==> src/rtl/sram_bist_pkg.sv <==
// Shared types for the SRAM march BIST.
// Holds the FSM state enum, the march element and phase enums, and a
// helper that gives the run length of a passing test for an address width.
package sram_bist_pkg;

  typedef enum logic [1:0] {IDLE, RUN, DONE} state_t;

  // March C- style elements: M0 up(w0), M1 up(r0,w1), M2 up(r1,w0),
  // M3 down(r0,w1), M4 down(r1,w0), M5 down(r0)
  typedef enum logic [2:0] {M0, M1, M2, M3, M4, M5} elem_t;

  // R = read, W = write (compare + write), C = compare only
  typedef enum logic [1:0] {PH_R, PH_W, PH_C} phase_t;

  // One cycle per address in M0, two per address in M1..M5
  function automatic int unsigned total_cycles(input int unsigned addr_w);
    return 32'd11 * (32'd1 << addr_w);
  endfunction

endpackage

==> src/rtl/bist_addr_gen.sv <==
// Up/down address counter for the march BIST.
// Ports: clk, rst (sync, active high), load (restart at first address of
// the direction given by load_down), step (advance one address),
// addr (current address), last (addr is the final address in this direction).
module bist_addr_gen #(
  parameter int unsigned ADDR_W = 3
) (
  input  logic              clk,
  input  logic              rst,
  input  logic              load,
  input  logic              load_down,
  input  logic              step,
  output logic [ADDR_W-1:0] addr,
  output logic              last
);

  logic down;

  // Direction is latched on load so step needs no direction input
  always_ff @(posedge clk) begin
    if (rst) begin
      addr <= '0;
      down <= 1'b0;
    end else if (load) begin
      down <= load_down;
      addr <= load_down ? '1 : '0;
    end else if (step) begin
      addr <= down ? (addr - ADDR_W'(1)) : (addr + ADDR_W'(1));
    end
  end

  assign last = down ? (addr == '0) : (addr == '1);

endmodule

==> src/rtl/sram_march_bist.sv <==
// March BIST controller for a single-port SRAM with registered read data.
// Ports: clk, rst (sync, active high), start (test request, sampled in
// IDLE/DONE), mem_wr/mem_addr/mem_din (SRAM command), mem_dout (SRAM read
// data, valid the cycle after a read), busy/done/fail (status), and
// fail_elem/fail_addr/fail_exp/fail_act (first-mismatch record).
module sram_march_bist
  import sram_bist_pkg::*;
#(
  parameter int unsigned ADDR_W = 3,
  parameter int unsigned DATA_W = 4
) (
  input  logic              clk,
  input  logic              rst,
  input  logic              start,
  output logic              mem_wr,
  output logic [ADDR_W-1:0] mem_addr,
  output logic [DATA_W-1:0] mem_din,
  input  logic [DATA_W-1:0] mem_dout,
  output logic              busy,
  output logic              done,
  output logic              fail,
  output logic [2:0]        fail_elem,
  output logic [ADDR_W-1:0] fail_addr,
  output logic [DATA_W-1:0] fail_exp,
  output logic [DATA_W-1:0] fail_act
);

  localparam logic [DATA_W-1:0] ZEROS = '0;
  localparam logic [DATA_W-1:0] ONES  = '1;

  state_t            state;
  elem_t             elem;
  phase_t            phase;
  logic              load_c;
  logic              load_down_c;
  logic              step_c;
  logic              last_c;
  logic              compare_c;
  logic              mismatch_c;
  logic [DATA_W-1:0] exp_c;
  logic [DATA_W-1:0] wpat_c;

  bist_addr_gen #(.ADDR_W(ADDR_W)) u_addr_gen (
    .clk       (clk),
    .rst       (rst),
    .load      (load_c),
    .load_down (load_down_c),
    .step      (step_c),
    .addr      (mem_addr),
    .last      (last_c)
  );

  // Expected read value, write pattern, compare point and address control
  always_comb begin
    load_c      = 1'b0;
    load_down_c = 1'b0;
    step_c      = 1'b0;
    exp_c       = (elem == M2 || elem == M4) ? ONES : ZEROS;
    wpat_c      = (elem == M1 || elem == M3) ? ONES : ZEROS;
    // Read data from the R cycle is on mem_dout during the following W/C cycle
    compare_c   = (state == RUN) &&
                  ((phase == PH_W && elem != M0) || phase == PH_C);
    mismatch_c  = compare_c && (mem_dout != exp_c);
    case (state)
      IDLE, DONE: begin
        if (start) load_c = 1'b1;
      end
      RUN: begin
        if (mismatch_c) begin
          load_c = 1'b1;                       // park address at 0
        end else if (phase != PH_R) begin
          if (last_c) begin
            load_c      = 1'b1;
            // M3..M5 run downwards; leaving M5 parks at 0
            load_down_c = (elem == M2 || elem == M3 || elem == M4);
          end else begin
            step_c = 1'b1;
          end
        end
      end
      default: ;
    endcase
  end

  // Control FSM with registered SRAM command and status outputs
  always_ff @(posedge clk) begin
    if (rst) begin
      state     <= IDLE;
      elem      <= M0;
      phase     <= PH_R;
      mem_wr    <= 1'b0;
      mem_din   <= '0;
      busy      <= 1'b0;
      done      <= 1'b0;
      fail      <= 1'b0;
      fail_elem <= '0;
      fail_addr <= '0;
      fail_exp  <= '0;
      fail_act  <= '0;
    end else begin
      case (state)
        IDLE, DONE: begin
          if (start) begin
            state     <= RUN;
            elem      <= M0;
            phase     <= PH_W;
            mem_wr    <= 1'b1;
            mem_din   <= ZEROS;
            busy      <= 1'b1;
            done      <= 1'b0;
            fail      <= 1'b0;
            fail_elem <= '0;
            fail_addr <= '0;
            fail_exp  <= '0;
            fail_act  <= '0;
          end
        end
        RUN: begin
          if (mismatch_c) begin
            state     <= DONE;
            mem_wr    <= 1'b0;
            mem_din   <= '0;
            busy      <= 1'b0;
            done      <= 1'b1;
            fail      <= 1'b1;
            fail_elem <= elem;
            fail_addr <= mem_addr;
            fail_exp  <= exp_c;
            fail_act  <= mem_dout;
          end else if (phase == PH_R) begin
            phase   <= (elem == M5) ? PH_C : PH_W;
            mem_wr  <= (elem != M5);
            mem_din <= (elem == M5) ? ZEROS : wpat_c;
          end else begin
            phase   <= PH_R;
            mem_wr  <= 1'b0;
            mem_din <= '0;
            if (last_c) begin
              if (elem == M5) begin
                state <= DONE;
                busy  <= 1'b0;
                done  <= 1'b1;
              end else begin
                elem <= elem_t'(3'(elem) + 3'd1);
              end
            end else if (elem == M0) begin
              // M0 is write-only: stay in W for the next address
              phase  <= PH_W;
              mem_wr <= 1'b1;
            end
          end
        end
        default: state <= IDLE;
      endcase
    end
  end

endmodule
==> config.mk <==
export PLATFORM = asap7
export DESIGN_NAME = sram_march_bist
export DESIGN_NICKNAME = d
export VERILOG_FILES = /design/src/rtl/sram_bist_pkg.sv /design/src/rtl/bist_addr_gen.sv /design/src/rtl/sram_march_bist.sv
export SDC_FILE = /design/constraint.sdc
export NUM_CORES = 1
export LEC_CHECK = 0
export BUFFER_PORTS_ARGS = -buffer_cell BUFx2_ASAP7_75t_R
export CORE_MARGIN = 1
export CORE_UTILIZATION = 30
export CORNER = BC
export DETAILED_ROUTE_END_ITERATION = 10
export SYNTH_ARGS = -nofsm -noshare
export SYNTH_HDL_FRONTEND = slang
export SYNTH_SLANG_ARGS = --single-unit
==> constraint.sdc <==
# times in ps, capacitances in fF
create_clock -name clk -period 225 [get_ports clk]
set_clock_uncertainty 20 [all_clocks]
set_input_delay 33.75 -clock clk [delete_from_list [all_inputs] [get_ports clk]]
set_output_delay 33.75 -clock clk [all_outputs]
set_load 2 [all_outputs]
==> flow_summary.ini, run 1 <==
[outcome]
status = finished, final reports clean

[floorplanning]
rows = 31
die_w_um = 10.5
initial_core_util = 0.306
die_y_um = 10.5
core_um2 = 71.0
dieArea_um2 = 110
io_pins = 32

[cells_and_area]
area_growth_pct = 28.8
drive_gt1_frac = 0.449
layout_commonest_cell = BUFx2
finalNonFillerCells = 287
antenna_cells = 0
final_nets = 234
nFillCells = 355
final_cell_mix = BUFx2, INVx1, DFFHQNx1

[cts]
cts_buffer_depth = 2
clock_sinks = 27
cts_root_buf = BUFx2
numCtsBuffers = 3
clk_latency_ps = 39
htreeDepth = 1
cts_tree = done
clkTransAtPathRegs_ps = 37

[power_and_ir_drop]
p_leak_nw = 18.4
switching_share = 0.281
internal_power_w = 0.000278
p_clk_frac = 0.279
power.density_nw_per_um2 = 13800
p_comb_frac = 0.219
irDropWorstVdd_v = 0.00311
power_frac_seq = 0.502
p_switching_w = 0.000108

[worst_setup_path]
worstPathCellList = XOR2x1 > AND3x1 > OR5x2 > BUFx3 > AO21x1 > BUFx3 > AOI211x1
cp_common_cell = BUFx3
cp_num_cells = 7
slowest_delay_ps = 47
cp-start-kind = flop
critical-path-top-delay-family = simple AND/OR/NAND/NOR gates
slowest_stage = DFFHQNx1
path_class = reg2reg
cp_num_buf_inv = 2
critPathRequiredTime_ps = 231
reg2regPathDepth = 7
crit_arrival_ps = 229
crit_fanout = 3
crit_path_end_kind = flop

[timing]
min_period_ps = 222
setup_violations = 0
slew_viol_final = 0
post-route-period-util = 0.987
hold_violations = 0
setup_ws_ps = 2.83
slew-limit-headroom = 0.795
rsz0062_at_grt = true
fmax_mhz = 4500
tightest_slew_ps = 65.7

[drt]
wire_per_inst_um = 1.45
drtAntennaViolNets = 0
drc_errors = 0
num_vias = 1638
via_per_inst = 5.71
first_iter_violations = 18
first_pass_iters = 3
routed_wl_um = 415

[logic_synthesis]
ys_ff_latch = 27
synth_cell_types = 30
synth_flop_cell = DFFHQNx1
syn-cell-area_um2 = 21.7
avgSynthCellArea_um2 = 0.128
ys_seq_area_frac = 0.363
syn_nets = 178
yosys_warnings = 1
synth_top_area_cell = DFFHQNx1
synthTopCellsByArea = DFFHQNx1, AND2x2, INVx1, OAI22x1, AOI21x1
netlist.area_leader.share = 0.363
synthArstFlopShare = 0
syn_inst = 170

[placement]
dp_hpwl_um = 330
gp_congestion = 0.483
dp.cells = 275
pre_cts_slack_ps = -2.25
place.port_buffers = 31

[grt]
grt_pass1_wl_um = 683
grt_usage = 0.0475
overflow = 0
grt_pass1_vias = 1491
grt_max_degree = 16

[job]
max_cap_violations = 0

[hold_path]
min_path_cells = 3
hold_class = in2reg
[registers in the layout (all words and copies together) (netlist names), 2 cells and up]
register and cells:
fail_act 4, state 2, elem 3, phase 2
u_addr_gen.addr 3, fail_addr 3, fail_elem 3
[through the flow]
stage | util | hold WS, ps | cell area [um2] | setup TNS (ps) | power, W
floorplan | - | 10.4 | 21.7 | 0 | 0.000260
global placement | 0.379 | 21.3 | 26.9 | 0 | 0.000283
detailed placement | 0.379 | 21.7 | 26.9 | -6.49 | 0.000283
CTS | 0.392 | 0.530 | 27.8 | 0 | 0.000387
global route | 0.394 | 3.69 | 28.0 | -6.20 | 0.000396
finish | 0.394 | 4.53 | 28.0 | 0 | 0.000386
[routing by layer]
layer  vias to the layer above  wire (um)  GRT usage
M7                           -          0          0
M4                          22         32     0.0147
M3                          80        199     0.0935
M5                           0         14     0.0157
M2                         860        168      0.107
M1                         676          -          -
M6                           0          0          0
[power by group through the flow]
stage / Sequential (W) / Clock, W / Combinational (W)
6_report: 0.000194 / 0.000108 / 0.0000845
5_1_grt: 0.000194 / 0.000114 / 0.0000882
4_1_cts: 0.000194 / 0.000108 / 0.0000847
3_5_place_dp: 0.000201 / 0 / 0.0000823
3_3_place_gp: 0.000201 / 0 / 0.0000824
2_1_floorplan: 0.000202 / 0 / 0.0000581
[layout make-up]
class | count | area (um2) | area share
clock buffer | 4 | 0.452 | 0.0162
inverter | 29 | 1.27 | 0.0454
multi-input combinational | 101 | 11.4 | 0.407
sequential | 27 | 7.87 | 0.282
tap | 62 | 1.81 | 0.0647
timing repair buffer | 64 | 5.19 | 0.186
[timing repair]
action                                 CTS  global route
setup buffers                            2             1
pin swaps                                1             3
gates resized for setup                  1             0
endpoints found under the hold margin    5             1
hold buffers                             4             1
setup endpoints to repair                6             8
[worst paths after layout]
| kind | slack, ps | to | startpoint |
|---|---|---|---|
| worst max-delay path | 3 | done$_SDFFE_PP0P_ | elem[2]$_SDFFE_PP0P_ |
| worst min-delay path | 5 | elem[2]$_SDFFE_PP0P_ | rst |
| worst max register to register | 3 | done$_SDFFE_PP0P_ | elem[2]$_SDFFE_PP0P_ |
| worst min register to register | 24 | done$_SDFFE_PP0P_ | done$_SDFFE_PP0P_ |
[tightest hold or removal path, cell delays in order]
cell and delay (ps):
BUFx2 11, BUFx3 20, AOI211x1 10
[kinds of logic (layout without fill, tap and decap cells)]
family                     after synthesis  in the layout  synth area share
buffers and inverters                   42             97             0.114
DFF                                     27             27             0.363
and+or+nand+nor                         55             55             0.242
xor gates and xnor gates                 3              3            0.0228
AOI/OAI and AO/OA                       42             42             0.248
adders and majority gates                1              1           0.00940
[cells in the mapped netlist, drive strengths merged, types with 2 or more instances]
cell type  number
AO21            7
AND4            2
OR5             2
OR3             8
OA21            6
DFFHQN         27
OR4             4
AOI21           7
AND3            4
NAND3           3
AND2           18
BUF            13
OAI22           7
NOR2            2
XNOR2           2
NAND2           6
AO22            4
OR2             5
AOI211          4
INV            29
OAI21           2
AOI221          3
Note: power is estimated with default switching activity, not from simulation.
==> run 2, diff against run 1 <==
--- a/config.mk
+++ b/config.mk
@@ -5,6 +5,7 @@
 export SDC_FILE = /design/constraint.sdc
 export NUM_CORES = 1
 export LEC_CHECK = 0
+export ABC_AREA = 1
 export BUFFER_PORTS_ARGS = -buffer_cell BUFx2_ASAP7_75t_R
 export CORE_MARGIN = 1
 export CORE_UTILIZATION = 30
==> run 2 against run 1 <==
Compared with the run above:
- the run now ends with negative setup slack unresolved
- wire length up 9.4%
- hold slack got worse by 4.0 ps
- cell count rose by 22%
- area after synthesis rose by 18%
- sequential power up 5%
- critical path depth increased by 4
- sequential cell count unchanged
- largest cell class unchanged
==> flow_summary.ini, run 2 <==
[worst_setup_path]
cp_common_cell = BUFx6f
r2r-end = fail_exp[2]$_SDFFE_PP0P_
worstPathCellList = BUFx6f > XNOR2x1 > OAI21x1 > INVx1 > OAI21x1 > BUFx6f > NAND2x2 > NAND2x2 > BUFx6f > NAND2x1 > AOI21x1
crit_start = elem[2]$_SDFFE_PP0P_
critPathRequiredTime_ps = 232
cp_num_buf_inv = 4
rrSetupSlack_ps = -1
slowest_stage = DFFHQNx1
crit_fanout = 8
path_class = reg2reg
reg2regPathDepth = 11
r2r-start = elem[2]$_SDFFE_PP0P_
slowest_delay_ps = 52
crit_path_end_kind = flop
cp-start-kind = flop
critical-path-top-delay-family = buffers and inverters
crit_arrival_ps = 233

[drt]
m4_length_um = 40
via_per_inst = 5.17
drtAntennaViolNets = 0
wl_m2_um = 199
first_iter_violations = 18
first_pass_iters = 2
num_vias = 1813
routed_wl_um = 454
drc_errors = 0
wire_per_inst_um = 1.29
route.m3.wl_um = 206

[floorplanning]
io_pins = 32
die_y_um = 11.2
die_w_um = 11.2
dieArea_um2 = 127
rows = 33
initial_core_util = 0.314
core_um2 = 81.8

[cts]
cts_root_buf = BUFx2
clock_sinks = 27
clkTransAtPathRegs_ps = 35
cts_tree = done
numCtsBuffers = 3
htreeDepth = 1
clk_latency_ps = 39
cts_buffer_depth = 2
hold_buffers = 0

[cells_and_area]
largest_reg_flops = 4
fin_util = 0.407
register_area_um2 = 7.89
multi_input_area_um2 = 15.0
regMostFlops = fail_act
drive_gt1_frac = 0.358
layout_commonest_cell = NAND2x1
nFillCells = 455
antenna_cells = 0
final_cell_mix = NAND2x1, BUFx3, INVx1, BUFx2, DFFHQNx1
final_nets = 294
area_growth_pct = 29.8

[logic_synthesis]
netlist.area_leader.share = 0.307
synthArstFlopShare = 0
yosysMostFrequentCell = NAND2x1
syn-cell-area_um2 = 25.7
avgSynthCellArea_um2 = 0.116
yosys_warnings = 1
synth_flop_cell = DFFHQNx1
syn_nets = 229
ys_seq_area_frac = 0.307
synth_commonest_cells = NAND2x1, INVx1, DFFHQNx1
ys_ff_latch = 27
synth_top_area_cell = DFFHQNx1
synthTopCellsByArea = DFFHQNx1, NAND2x1, AOI21x1, NOR2x1, OAI21x1
syn_inst = 221
synth_cell_types = 26

[hold_path]
worstHoldStart = start
hold_end = done$_SDFFE_PP0P_
min_path_cells = 3
hold_class = in2reg

[grt]
overflow = 0
grt_pass1_wl_um = 768
grt_pass1_vias = 1741
grt_usage = 0.0463
grt_max_degree = 20

[job]
max_cap_violations = 0

[timing]
tightest_slew_ps = 74.2
finalSetupTns_ps = -3.32
slew-limit-headroom = 0.768
rsz0062_at_grt = true
setup_ws_ps = -1.18
slew_viol_final = 0
post-route-period-util = 1.01
fmax_mhz = 4420
setup_violations = 6
min_period_ps = 226
hold_violations = 0

[placement]
pre_cts_slack_ps = 0.500
gp_congestion = 0.516
dp_hpwl_um = 371
place.port_buffers = 31

[power_and_ir_drop]
power.density_nw_per_um2 = 14100
p_clk_frac = 0.226
internal_power_w = 0.000310
switching_share = 0.338
irDropWorstVdd_v = 0.00358
p_comb_frac = 0.339
p_switching_w = 0.000158
p_leak_nw = 22.9
power_frac_seq = 0.435

[outcome]
status = complete, but fails checks
violations = negative setup slack
-- run 2: changes by cell type after synthesis, sizes merged, moves of 4 or more --
cell and change:
NOR2 +25, OAI22 -7, INV +9, AND2 -12, AOI21 +15, NAND2 +41
OR4 -4, OAI21 +14, AO22 -4, OR2 -5, OR3 -8
-- run 2: final cells by class --
cell class / instances / share of cell area
multi-input cells: 143 / 0.451
inverters: 38 / 0.0521
repair buffers: 73 / 0.189
clock buffers: 4 / 0.0136
well taps: 66 / 0.0578
flip-flops and latches: 27 / 0.237
-- run 2: kinds of logic after synthesis --
group,share of synthesized area
AO/OA/AOI/OAI,0.214
XOR/XNOR,0.0199
adder cells (fa/ha/maj),0.00795
buffers and inverters,0.118
flip-flops,0.307
AND/OR/NAND/NOR,0.334
-- run 2: metal layers --
metal / vias to the layer above / track usage / share of wire
M1: 797 / - / -
M2: 933 / 0.110 / 0.44
M3: 67 / 0.0884 / 0.45
M4: 16 / 0.0200 / 0.088
M5: 0 / 0.00637 / 0.015
M6: 0 / 0 / 0
M7: - / 0 / 0
-- run 2: tightest hold or removal path, cell delays in order --
cell and delay, ps:
BUFx2 11, AND2x2 19, AOI211x1 9
-- run 2: how the worst max path moves through the flow --
stage	to	slack, ps	cells after the start
floorplan	fail_exp[2]$_SDFFE_PP0P_	-5	10
finish	fail_exp[2]$_SDFFE_PP0P_	-1	11
detailed placement	state[1]$_SDFFE_PP0P_	0.5	11
global placement	state[1]$_SDFFE_PP0P_	3	11
global route	fail_elem[2]$_SDFFE_PP0P_	-8	11
CTS	fail_exp[2]$_SDFFE_PP0P_	-2	11
-- run 2: power by group through the flow --
stage | logic, W | registers (W) | clock network (W)
2_1_floorplan | 0.000116 | 0.000210 | 0
3_3_place_gp | 0.000158 | 0.000211 | 0
3_5_place_dp | 0.000158 | 0.000211 | 0
4_1_cts | 0.000159 | 0.000204 | 0.000110
5_1_grt | 0.000167 | 0.000205 | 0.000112
6_report | 0.000159 | 0.000204 | 0.000106
-- run 2: repair_timing --
item                                    in CTS  in global routing
endpoints found under the setup margin       7                 20
setup buffers                                1                  2
gates resized for setup                      0                  2
pin swaps                                    0                 10
hold endpoints to repair                     0                  0
-- run 2: through the flow --
stage | cell area, um2 | hold slack [ps] | cells | total power (W)
finish | 33.3 | 0.492 | 351 | 0.000469
global route | 33.3 | 0.704 | 351 | 0.000485
CTS | 33.0 | 0.415 | 349 | 0.000473
detailed placement | 32.5 | 22.9 | 344 | 0.000369
global placement | 32.5 | 22.1 | 344 | 0.000369
floorplan | 25.9 | 18.9 | 221 | 0.000326
